$ cat src/rtl/instr_mem_pkg.sv
// Shared constants and FSM encoding for the instruction memory
// sequencer: address/word widths, depth, states and the NOP word.
package instr_mem_pkg;

  localparam int ADDR_W  = 8;
  localparam int INSTR_W = 16;
  localparam int DEPTH   = 256;

  typedef enum logic [1:0] {
    IDLE = 2'd0,
    LOAD = 2'd1,
    RUN  = 2'd2,
    DONE = 2'd3
  } fsm_state_t;

  localparam logic [INSTR_W-1:0] NOP = 16'h0000;

endpackage

$ cat src/rtl/instr_port_mux.sv
// Single-port memory steering between loader writes and fetch reads.
// Ports: load_sel/addr/data, fetch_sel/addr -> mem_addr/we/wdata.
module instr_port_mux
  import instr_mem_pkg::*;
#(
  parameter int ADDR_W  = instr_mem_pkg::ADDR_W,
  parameter int INSTR_W = instr_mem_pkg::INSTR_W
) (
  input  logic               load_sel,
  input  logic [ADDR_W-1:0]  load_addr,
  input  logic [INSTR_W-1:0] load_data,
  input  logic               fetch_sel,
  input  logic [ADDR_W-1:0]  fetch_addr,
  output logic [ADDR_W-1:0]  mem_addr,
  output logic               mem_we,
  output logic [INSTR_W-1:0] mem_wdata
);

  always_comb begin
    mem_addr  = '0;
    mem_we    = 1'b0;
    mem_wdata = '0;
    unique case (1'b1)
      load_sel: begin
        mem_addr  = load_addr;
        mem_we    = 1'b1;
        mem_wdata = load_data;
      end
      fetch_sel: mem_addr = fetch_addr;
      default: ;
    endcase
  end

endmodule

$ cat src/rtl/instr_fetch_ctrl.sv
// Loader/fetch sequencer owning the instruction memory port.
// Ports: load_*, run_start, stall in; mem_* port; if_* bundle; status.
module instr_fetch_ctrl #(
  parameter int ADDR_W  = instr_mem_pkg::ADDR_W,
  parameter int INSTR_W = instr_mem_pkg::INSTR_W,
  parameter int DEPTH   = instr_mem_pkg::DEPTH
) (
  input  logic               clk,
  input  logic               rst_n,
  input  logic               load_start,
  input  logic               load_valid,
  input  logic [INSTR_W-1:0] load_data,
  input  logic               load_last,
  input  logic               run_start,
  input  logic               stall,
  output logic [ADDR_W-1:0]  mem_addr,
  output logic               mem_we,
  output logic [INSTR_W-1:0] mem_wdata,
  input  logic [INSTR_W-1:0] mem_rdata,
  output logic               if_valid,
  output logic [INSTR_W-1:0] if_instr,
  output logic [ADDR_W-1:0]  if_pc,
  output logic               busy,
  output logic               done,
  output logic               load_err
);

  import instr_mem_pkg::*;

  localparam logic [ADDR_W:0] LEN_MAX = (ADDR_W+1)'(DEPTH);
  localparam logic [ADDR_W:0] LEN_ONE = (ADDR_W+1)'(1);

  fsm_state_t state_q, state_d;

  logic [ADDR_W-1:0] pc;
  logic [ADDR_W-1:0] wr_ptr;
  logic [ADDR_W:0]   prog_len;

  logic start_load;
  logic start_run;
  logic empty_run;
  logic do_write;
  logic load_ovf;
  logic issue;
  logic last_issue;

  always_comb begin
    state_d    = state_q;
    start_load = 1'b0;
    start_run  = 1'b0;
    empty_run  = 1'b0;
    do_write   = 1'b0;
    load_ovf   = 1'b0;
    issue      = 1'b0;
    last_issue = 1'b0;
    unique case (state_q)
      IDLE, DONE: begin
        if (load_start) begin
          state_d    = LOAD;
          start_load = 1'b1;
        end else if (run_start) begin
          start_run = 1'b1;
          if (prog_len == '0) begin
            state_d   = DONE;
            empty_run = 1'b1;
          end else begin
            state_d = RUN;
          end
        end
      end
      LOAD: begin
        if (load_valid) begin
          if (prog_len == LEN_MAX) begin
            load_ovf = 1'b1;
            state_d  = IDLE;
          end else begin
            do_write = 1'b1;
            if (load_last) state_d = IDLE;
          end
        end
      end
      RUN: begin
        if (!stall) begin
          issue = 1'b1;
          if ({1'b0, pc} == prog_len - LEN_ONE) begin
            last_issue = 1'b1;
            state_d    = DONE;
          end
        end
      end
    endcase
  end

  always_ff @(posedge clk or negedge rst_n) begin
    if (!rst_n) begin
      state_q  <= IDLE;
      pc       <= '0;
      wr_ptr   <= '0;
      prog_len <= '0;
      if_valid <= 1'b0;
      if_instr <= INSTR_W'(NOP);
      if_pc    <= '0;
      done     <= 1'b0;
      load_err <= 1'b0;
    end else begin
      state_q <= state_d;
      if (start_load) begin
        wr_ptr   <= '0;
        prog_len <= '0;
        done     <= 1'b0;
        load_err <= 1'b0;
      end
      if (start_run) begin
        pc   <= '0;
        done <= empty_run;
        if (empty_run) load_err <= 1'b1;
      end
      if (do_write) begin
        wr_ptr   <= wr_ptr + ADDR_W'(1);
        prog_len <= prog_len + LEN_ONE;
      end
      if (load_ovf) load_err <= 1'b1;
      if (issue) begin
        if_instr <= mem_rdata;
        if_pc    <= pc;
        if_valid <= 1'b1;
        if (last_issue) done <= 1'b1;
        else pc <= pc + ADDR_W'(1);
      end
      // A stalled final instruction stays visible until stall drops.
      if (state_q != RUN && !stall) if_valid <= 1'b0;
    end
  end

  assign busy = (state_q == LOAD) || (state_q == RUN);

  instr_port_mux #(
    .ADDR_W (ADDR_W),
    .INSTR_W(INSTR_W)
  ) u_port_mux (
    .load_sel  (do_write),
    .load_addr (wr_ptr),
    .load_data (load_data),
    .fetch_sel (state_q == RUN),
    .fetch_addr(pc),
    .mem_addr  (mem_addr),
    .mem_we    (mem_we),
    .mem_wdata (mem_wdata)
  );

endmodule

$ cat config.mk
export PLATFORM = ihp-sg13g2
export DESIGN_NAME = instr_fetch_ctrl
export DESIGN_NICKNAME = d
export VERILOG_FILES = /design/src/rtl/instr_mem_pkg.sv /design/src/rtl/instr_port_mux.sv /design/src/rtl/instr_fetch_ctrl.sv
export SDC_FILE = /design/constraint.sdc
export NUM_CORES = 1
export LEC_CHECK = 0
export ABC_AREA = 1
export BUFFER_PORTS_ARGS = -buffer_cell sg13g2_buf_4
export CORE_MARGIN = 20
export CORE_UTILIZATION = 53
export CTS_CLUSTER_DIAMETER = 150
export DETAILED_ROUTE_END_ITERATION = 6
export PLACE_DENSITY_LB_ADDON = 0.15
export SLEW_MARGIN = 25
export SYNTH_ARGS = -nofsm -noshare
export SYNTH_HDL_FRONTEND = slang
export SYNTH_SLANG_ARGS = --single-unit
$ cat constraint.sdc
create_clock -name clk -period 1.55 [get_ports clk]
set_input_delay 0.155 -clock clk [delete_from_list [all_inputs] [get_ports clk]]
set_output_delay 0.155 -clock clk [all_outputs]
set_load 0.01 [all_outputs]
==> results of run 1 <==
[cell families after synthesis]
| family | count (synthesis) | share of synthesized area (%) |
|---|---|---|
| AOI/OAI and AO/OA | 44 | 7.78 |
| xor gates and xnor gates | 15 | 4.17 |
| buffers and inverters | 56 | 6.56 |
| DFF | 54 | 50.6 |
| muxes | 16 | 5.56 |
| and+or+nand+nor | 162 | 25.3 |
[how the worst max path moves through the flow]
stage / start / endpoint / slack, ps
finish: prog_len[0]$_DFFE_PN0P_ / pc[6]$_DFF_PN0_ / 60
global route: prog_len[1]$_DFFE_PN0P_ / prog_len[8]$_DFFE_PN0P_ / -70
CTS: prog_len[1]$_DFFE_PN0P_ / mem_addr[2] / -0.3
detailed placement: prog_len[1]$_DFFE_PN0P_ / pc[6]$_DFF_PN0_ / -2
global placement: prog_len[1]$_DFFE_PN0P_ / pc[1]$_DFF_PN0_ / 130
floorplan: prog_len[0]$_DFFE_PN0P_ / pc[1]$_DFF_PN0_ / 200
[flip-flops by register name (all words and copies together), names as in the netlist]
name and count:
state_q 2, if_instr 16, if_valid 1, prog_len 9, done 1, if_pc 8, pc 8, load_err 1
wr_ptr 8
[layer usage]
layer / global-route usage [%] / wire (um) / vias up / part of all wire, %
Metal1: - / - / 1423 / -
Metal3: 11.5 / 4400 / 32 / 40
Metal5: 0 / 50 / - / 0.46
Metal4: 0 / 144 / 4 / 1.3
Metal2: 21.0 / 6390 / 1100 / 58
[repair_timing]
action,in CTS,in global routing
pin swaps,0,7
endpoints found under the setup margin,13,30
setup buffers,3,7
gates resized for setup,5,10
hold endpoints to repair,0,0
[layout by cell type, fill, tap and decap left out]
cell        n
o21ai_1    32
xnor2_1    13
nor2_2      4
inv_1      43
xor2_1      2
nor2b_2     1
dfrbpq_1   52
nand3_1    33
mux2_1     16
buf_4     101
a21o_1      2
inv_4       1
dfrbpq_2    2
inv_2       4
nand3b_1    1
nand4_1     2
nor3_1      2
nand2_2     6
buf_1      34
buf_2       5
nand2b_1    1
buf_16      1
nor2b_1    19
nand2_1    67
nor2_1     25
a21oi_1    10
buf_8       2
and2_1      1
[cell type report]
| class | count | area share [%] |
|---|---|---|
| clock buffers | 9 | 1.86 |
| repair buffers | 134 | 24.5 |
| flip-flops and latches | 54 | 37.7 |
| clock inverters | 2 | 0.155 |
| inverters | 46 | 3.75 |
| multi-input cells | 237 | 32.0 |
[report_power, final]
part	internal, mW	switching, mW
Clock	0.218	0.288
Combinational	0.937	0.863
Sequential	2.40	0.159
[worst max-delay path, cell delays in order, from the launching register on]
cell and delay (ps):
dfrbpq_2 200, nor2_2 80, nand4_1 150, nor2_2 100
buf_2 100, nand3_1 130, buf_1 110, nand3_1 40
nor2b_2 120, nand2_2 80, nand2_2 100, nand3_1 120
nand2_1 60
[synth_stat cells, drive strengths merged]
master and number:
nor3 2, and2 1, nor2b 20, xor2 2, dfrbpq 54, a21o 2, buf 10, nand2b 1
nor2 29, nand3b 1, nand4 2, nand3 33, inv 46, a21oi 10, nand2 73, o21ai 32
mux2 16, xnor2 13
[per-stage QoR]
stage	instances	power, mW	TNS (ps)	setup slack (ps)	util (%)
6_report	482	4.87	0	61.8	75.1
5_1_grt	482	5.14	-791	-68.2	75.1
4_1_cts	476	4.85	-0.323	-0.323	74.0
3_5_place_dp	462	4.31	-1.79	-1.79	72.1
3_3_place_gp	462	4.26	0	130	72.1
2_1_floorplan	347	3.49	0	202	-
==> run_results.csv, run 1 <==
group,metric,value,unit
status,status,"completed",
cts,clockRootBuffer,"buf_4",
cts,cts_max_level,3,
finish,layout.area.seq,2650,um^2
global_route,overflow,0,
detailed_routing,ant_nets,0,
sta,fmax,672,MHz
worst_hold_path,hold_start,"mem_rdata[9]",
synthesis,syn_inst,347,
floorplan,dieArea,19400,um^2
sta,drv_slew,0,
job,maxCapViolCount,0,
placement,numPortBuffers,91,
sta,min_period,1490,ps
finish,stdcell_area,7020,um^2
floorplan,start_util,55.9,%
critical_path,critPathCaptureType,"flop",
placement,placed_area,6730,um^2
critical_path,reg2reg_slack,60,ps
detailed_routing,wirelength,11000,um
power_and_ir_drop,power_leakage,192,nW
worst_hold_path,hold_path.class,"in2reg",
critical_path,r2r_cells,12,
sta,drv_fanout,0,
critical_path,start_kind,"flop",
critical_path,cp.arrival,1600,ps
detailed_routing,vias,2559,
critical_path,cp.required,1660,ps
sta,rsz0062_at_grt,"true",
floorplan,taps,0,
global_route,antenna_found_initial,0,
sta,setup_viol,0,
finish,syn2layout_area_growth,34.4,%
floorplan,core,9340,um^2
synthesis,ys_seq_area_share,50.6,%
finish,fill_cells,448,
synthesis,syn_nets,386,
floorplan,num_rows,25,
worst_hold_path,hold_depth,2,
sta,skew,4.13,ps
finish,multi_input_area,2250,um^2
sta,tightest_slew,230,ps
cts,cts_buffer_depth,2,
detailed_routing,drt_iter0_drc,121,
cts,cts_tree,"done",
sta,finalHoldViolations,0,
placement,place_congestion,0.583,
critical_path,r2r-end,"pc[6]$_DFF_PN0_",
worst_hold_path,hold_end,"if_instr[9]$_DFFE_PN0P_",
synthesis,synth_cell_types,24,
sta,period_share,96.0,%
finish,layout.nets,521,
power_and_ir_drop,p_per_area,694,nW/um^2
detailed_routing,drc_errors,0,
critical_path,critPathKind,"reg2reg",
global_route,grtUsageTotal,7.81,%
floorplan,top_level_ports,92,
synthesis,yosysTopAreaCell,"dfrbpq_1",
cts,clk_pin_slew_worst_paths,50,ps
synthesis,synth.cell_area,5220,um^2
global_route,grt_pass1_vias,2662,
cts,cts_buffers,9,
cts,holdBufCountCts,0,
detailed_routing,drt_pass1_iterations,5,
finish,diodes,0,
sta,slew_headroom,90.8,%
floorplan,die_h,139,um
critical_path,r2r_start,"prog_len[0]$_DFFE_PN0P_",
synthesis,yosys_warnings,1,
critical_path,critPathMaxFanout,8,
synthesis,synthTopCellsByArea,"dfrbpq_1 51%, nand2_1 9.6%, nand3_1 5.7%",
global_route,grt_pass1_wl,17300,um
synthesis,synth_top_area_share,50.6,%
detailed_routing,avgRoutedWirePerCell,22.8,um
power_and_ir_drop,ir_drop,0.00938,V
floorplan,die_w,139,um
sta,holdWs,116,ps
placement,hpwl,9060,um
cts,clk_latency,230,ps
synthesis,syn_area_per_cell,15.1,um^2
global_route,grt_max_degree,9,
cts,cts.sinks,54,
synthesis,synth_seq_cells,54,
finish,drive_gt1_share,26.3,%
detailed_routing,vias_per_cell,5.31,
Note: power is estimated with default switching activity, not from simulation.
==> run 2, diff against run 1 <==
Settings changed: MAX_ROUTING_LAYER set to Metal4.
==> run 2 against run 1 <==
Compared with the run above:
- highest routed layer is now Metal4
- critical path type unchanged
- setup slack better by 1.3 ps
- sequential power about the same
- via count up 0.82%
- combinational power about the same
==> run_results.csv, run 2 (same netlist as run 1, synthesis figures left out) <==
group,metric,value,unit
status,status,"completed",
placement,hpwl,9060,um
power_and_ir_drop,swShare,26.9,%
finish,final_core_util,75.1,%
finish,drive_gt1_share,26.3,%
detailed_routing,wirelength,10900,um
cts,cts_buffer_depth,2,
critical_path,critPathCaptureType,"flop",
finish,largest_register,"if_instr",
sta,setup_viol,0,
detailed_routing,avgRoutedWirePerCell,22.6,um
power_and_ir_drop,internal_power,3.56,mW
floorplan,die_w,139,um
cts,cts_tree,"done",
job,maxCapViolCount,0,
detailed_routing,vias,2580,
power_and_ir_drop,p_per_area,693,nW/um^2
critical_path,cp.arrival,1590,ps
floorplan,core,9340,um^2
finish,mostFrequentLayoutCell,"buf_4",
global_route,grt_pass1_wl,17200,um
cts,clockRootBuffer,"buf_4",
cts,cts_buffers,9,
cts,cts.sinks,54,
floorplan,start_util,55.9,%
sta,tightest_slew,227,ps
global_route,antenna_found_initial,0,
sta,drv_fanout,0,
finish,layout.nets,521,
finish,largest_reg_flops,16,
sta,rsz0062_at_grt,"true",
detailed_routing,drc_errors,0,
detailed_routing,vias_per_cell,5.35,
power_and_ir_drop,comb_power_share,37.0,%
sta,period_share,95.9,%
sta,finalHoldViolations,0,
placement,place_congestion,0.730,
sta,skew,5.91,ps
finish,diodes,0,
worst_hold_path,hold_path.class,"in2reg",
critical_path,critPathKind,"reg2reg",
critical_path,cp.required,1660,ps
power_and_ir_drop,p_clk_share,10.4,%
cts,holdBufCountCts,0,
finish,fill_cells,448,
critical_path,cp.depth,12,
detailed_routing,ant_nets,0,
cts,clk_pin_slew_worst_paths,50,ps
worst_hold_path,hold_depth,2,
critical_path,r2r_cells,12,
power_and_ir_drop,power.switching,1.31,mW
global_route,grt_max_degree,9,
cts,cts_max_level,3,
finish,layout_common_cells,"101 x buf_4, 67 x nand2_1, 52 x dfrbpq_1",
power_and_ir_drop,ir_drop,0.00943,V
detailed_routing,drt_iter0_drc,127,
critical_path,cp_slowest_stage_delay,200,ps
floorplan,num_rows,25,
critical_path,path_common_cell,"nand3_1",
critical_path,cp.buffers_inverters,2,
detailed_routing,drt_pass1_iterations,4,
critical_path,path_cells,"nor2_2, nand4_1, nor2_2, buf_2, nand3_1, buf_1, nand3_1, nor2b_2, nand2_2, nand2_2, nand3_1, nand2_1",
placement,numPortBuffers,91,
finish,syn2layout_area_growth,34.4,%
power_and_ir_drop,pwr-share-seq,52.6,%
floorplan,taps,0,
floorplan,dieArea,19400,um^2
critical_path,critPathMaxFanout,8,
power_and_ir_drop,power_leakage,192,nW
cts,clk_latency,230,ps
sta,fmax,673,MHz
sta,slew_headroom,91.0,%
finish,top_regs,"if_instr: 16 flops, prog_len: 9 flops",
sta,min_period,1490,ps
sta,drv_slew,0,
floorplan,die_h,139,um
sta,holdWs,115,ps
global_route,overflow,0,
floorplan,top_level_ports,92,
global_route,grt_pass1_vias,2680,
critical_path,cpMaxStageDelayCell,"dfrbpq_2",
critical_path,start_kind,"flop",
global_route,grtUsageTotal,10.9,%
critical_path,cp_top_family,"simple AND/OR/NAND/NOR gates",
## run 2: cell counts in the layout (fill, tap and decap cells not counted)
Identical to the previous run, type by type.
## run 2: path summary, 6_finish.rpt
kind	startpoint	end	slack (ps)
setup / recovery	prog_len[0]$_DFFE_PN0P_	pc[6]$_DFF_PN0_	60
hold / removal	mem_rdata[9]	if_instr[9]$_DFFE_PN0P_	110
setup reg to reg	prog_len[0]$_DFFE_PN0P_	pc[6]$_DFF_PN0_	60
hold reg to reg	wr_ptr[6]$_DFFE_PN0P_	wr_ptr[6]$_DFFE_PN0P_	300
max in group asynchronous	rst_n	pc[2]$_DFF_PN0_	910
min in group asynchronous	rst_n	if_instr[13]$_DFFE_PN0P_	130
## run 2: layout make-up
cell class                 count  area [um^2]  share of cell area (%)
sequential                    54         2650                    37.7
inverter                      46          263                    3.75
clock inverter                 2         10.9                   0.155
multi-input combinational    237         2250                    32.0
clock buffer                   9          131                    1.86
timing repair buffer         134         1720                    24.5
## run 2: metrics by stage
step,worst slack (ps),setup TNS [ps],cell area [um^2],power [mW],instances
finish,63.1,0,7020,4.87,482
floorplan,202,0,5220,3.49,347
detailed placement,-1.79,-1.79,6730,4.31,462
global placement,130,0,6730,4.26,462
CTS,-0.323,-0.323,6910,4.85,476
global route,-68.2,-791,7020,5.14,482
## run 2: what timing repair did
item,4_1_cts,5_1_grt
gates resized for setup,5,10
setup endpoints to repair,13,30
pin swaps,0,7
setup buffers,3,7
## run 2: layer usage
layer,routed length (um),track usage [%]
Metal4,286,0
Metal2,6180,20.9
Metal3,4450,11.5
Metal5,0,-
## run 2: power by group through the flow
stage | registers [mW] | clock network, mW | logic, mW
finish | 2.56 | 0.504 | 1.80
floorplan | 2.61 | 0 | 0.880
CTS | 2.57 | 0.523 | 1.76
detailed placement | 2.60 | 0 | 1.71
global placement | 2.58 | 0 | 1.68
global route | 2.59 | 0.572 | 1.98
==> run 3, diff against run 2 <==
Settings changed: ABC_AREA 1 to not set.
==> run 3 against run 2 <==
Compared with the run above:
- synthesized area increased by 3.1%
- hold slack got worse by 7.8 ps
- global-route usage is 0.60 points higher
- die area increased by 2.2%
- routed wire length increased by 9.5%
- clock skew is 1.9 ps higher
- setup slack lost 37 ps
- sequential power increased by 6%
- critical endpoint is now mem_wdata[8]
==> run_results.csv, run 3 <==
group,metric,value,unit
status,status,"completed",
synthesis,syn_area_per_cell,16.2,um^2
synthesis,synth_cell_types,29,
sta,drv_slew,0,
power_and_ir_drop,p_per_area,726,nW/um^2
synthesis,yosysTopAreaCell,"dfrbpq_1",
finish,layout_common_cells,"102 x buf_4, 52 x dfrbpq_1, 50 x o21ai_1",
finish,final_core_util,75.4,%
detailed_routing,wirelength,12000,um
detailed_routing,vias,2808,
job,maxCapViolCount,0,
placement,hpwl,9320,um
critical_path,path_cells,"or4_1, or3_1, nor2b_2, a21o_2, inv_4, buf_8, buf_8, and2_1, buf_4",
finish,largest_register,"if_instr",
cts,cts_max_level,3,
synthesis,synth_seq_cells,54,
detailed_routing,avgRoutedWirePerCell,25.5,um
synthesis,synth_top_area_share,49.1,%
detailed_routing,wl_metal3,4740,um
sta,tightest_slew,238,ps
global_route,grtUsageTotal,11.5,%
sta,fmax,656,MHz
detailed_routing,vias_per_cell,6.00,
cts,clk_latency,240,ps
cts,clockRootBuffer,"buf_4",
finish,mostFrequentLayoutCell,"buf_4",
critical_path,critPathCaptureType,"output port",
placement,numPortBuffers,91,
cts,cts.sinks,54,
critical_path,reg2reg_slack,60,ps
global_route,grt_pass1_wl,18400,um
finish,layout.nets,507,
placement,place_inst,445,
critical_path,start_kind,"flop",
finish,top_regs,"if_instr: 16 flops, prog_len: 9 flops",
critical_path,cpMaxStageDelayCell,"or4_1",
power_and_ir_drop,p_total,5.19,mW
global_route,overflow,0,
synthesis,synth.cell_area,5390,um^2
finish,multi_input_area,2400,um^2
worst_hold_path,hold_path.class,"in2async",
synthesis,syn_nets,372,
synthesis,ys_seq_area_share,49.1,%
sta,skew,7.81,ps
detailed_routing,drt_iter0_drc,187,
global_route,grt_max_degree,9,
finish,drive_gt1_share,25.6,%
critical_path,r2r_cells,8,
floorplan,die_h,141,um
critical_path,path_common_cell,"buf_8",
floorplan,dieArea,19800,um^2
finish,syn2layout_area_growth,32.8,%
sta,holdWs,107,ps
cts,clk_pin_slew_worst_paths,60,ps
finish,fill_cells,433,
critical_path,cp.arrival,1370,ps
detailed_routing,drc_errors,0,
detailed_routing,wl_metal2,6810,um
sta,period_share,98.3,%
finish,layout.area.seq,2650,um^2
sta,drv_fanout,0,
global_route,antenna_found_initial,0,
synthesis,synth_commonest_cells,"54 x dfrbpq_1, 50 x o21ai_1, 28 x and2_1, 24 x inv_1, 23 x nand2_1",
synthesis,syn_inst,333,
sta,min_period,1520,ps
synthesis,synthTopCellsByArea,"dfrbpq_1 49%, o21ai_1 8.4%, mux2_1 5.7%",
sta,slew_headroom,90.5,%
finish,fin_cells,468,
critical_path,critPathMaxFanout,8,
power_and_ir_drop,ir_drop,0.00889,V
finish,largest_reg_flops,16,
floorplan,start_util,56.8,%
detailed_routing,wl_metal4,410,um
detailed_routing,drt_pass1_iterations,4,
placement,place_congestion,0.729,
critical_path,r2r_start,"prog_len[3]$_DFFE_PN0P_",
sta,finalHoldViolations,0,
critical_path,critPathKind,"reg2out",
synthesis,ys_dominant_reg_cell,"dfrbpq_1",
sta,rsz0062_at_grt,"true",
cts,cts_buffers,9,
sta,fin_tns_setup,0,ps
detailed_routing,ant_nets,0,
critical_path,r2r-end,"state_q[0]$_DFFE_PN0P_",
floorplan,num_rows,25,
finish,diodes,0,
power_and_ir_drop,power_leakage,198,nW
floorplan,core,9480,um^2
floorplan,taps,0,
cts,cts_buffer_depth,2,
cts,cts_tree,"done",
synthesis,synth.most_common_cell,"dfrbpq_1",
floorplan,top_level_ports,92,
critical_path,cp.required,1390,ps
global_route,grt_pass1_vias,2818,
critical_path,cp_slowest_stage_delay,220,ps
sta,setup_viol,0,
synthesis,yosys_warnings,1,
floorplan,die_w,141,um
==> run 3: cell count changes after synthesis, sizes merged, moves of 6 or more <==
cell	before	now
xnor2	13	6
nand3	33	11
nand2	73	23
buf	10	20
nor3	2	16
inv	46	25
nor2	29	14
o21ai	32	50
a22oi	0	11
and3	0	7
nor2b	20	6
and2	1	28
a21o	2	8
==> run 3: stage by stage <==
stage | setup WS (ps) | instance area [um^2]
2_1_floorplan | 78.8 | 5390
3_3_place_gp | 122 | 6790
3_5_place_dp | 5.75 | 6790
4_1_cts | -14.9 | 7060
5_1_grt | -57.8 | 7150
6_report | 25.7 | 7150
==> run 3: logic make-up (layout without fill, tap and decap cells) <==
group / after synthesis / count (layout) / share of synthesized area (%)
AOI/OAI and AO/OA: 85 / 85 / 15.5
xor gates and xnor gates: 6 / 6 / 1.62
buffers and inverters: 45 / 180 / 7.04
DFF: 54 / 54 / 49.1
muxes: 17 / 17 / 5.73
and+or+nand+nor: 126 / 126 / 21.1
==> run 3: report_power, final <==
part           switching (mW)  internal, mW  total (mW)
clock                   0.301         0.218       0.519
combinational           0.901          1.06        1.96
sequential              0.208          2.51        2.71
total                    1.41          3.78        5.19
==> run 3: cell type report <==
| cell class | count | share of cell area (%) |
|---|---|---|
| repair buffers | 144 | 25.5 |
| multi-input cells | 234 | 33.5 |
| clock inverters | 2 | 0.152 |
| flip-flops and latches | 54 | 37.0 |
| clock buffers | 9 | 1.83 |
| inverters | 25 | 1.98 |
==> run 3: worst max path at each step <==
stage / startpoint / to / slack (ps) / cells after the start
after detailed placement: prog_len[3]$_DFFE_PN0P_ / pc[1]$_DFF_PN0_ / 6 / 8
final: prog_len[3]$_DFFE_PN0P_ / mem_wdata[8] / 30 / 9
after global routing: prog_len[3]$_DFFE_PN0P_ / mem_wdata[3] / -60 / 9
after CTS: prog_len[2]$_DFFE_PN0P_ / mem_wdata[8] / -10 / 9
after global placement: prog_len[3]$_DFFE_PN0P_ / pc[5]$_DFF_PN0_ / 120 / 9
after floorplan: prog_len[1]$_DFFE_PN0P_ / mem_wdata[10] / 80 / 11
==> run 3: timing repair <==
| action | CTS | global route |
|---|---|---|
| setup buffers | 12 | 3 |
| gates resized for setup | 10 | 13 |
| hold buffers | 0 | 0 |
| pin swaps | 4 | 7 |
| setup endpoints to repair | 26 | 43 |
==> run 3: per-layer routing <==
layer / track usage (%) / vias to the layer above / share of wire, %
Metal3: 11.8 / 76 / 40
Metal1: - / 1464 / -
Metal5: - / - / 0
Metal2: 22.5 / 1268 / 57
Metal4: 0 / 0 / 3.4
==> run 3: worst max-delay path: cells and delay by family, from the launching register on <==
kind | cells | cell delay [ps]
flops | 1 | 190
buf+inv | 4 | 280
simple gates | 4 | 530
compound gates | 1 | 140
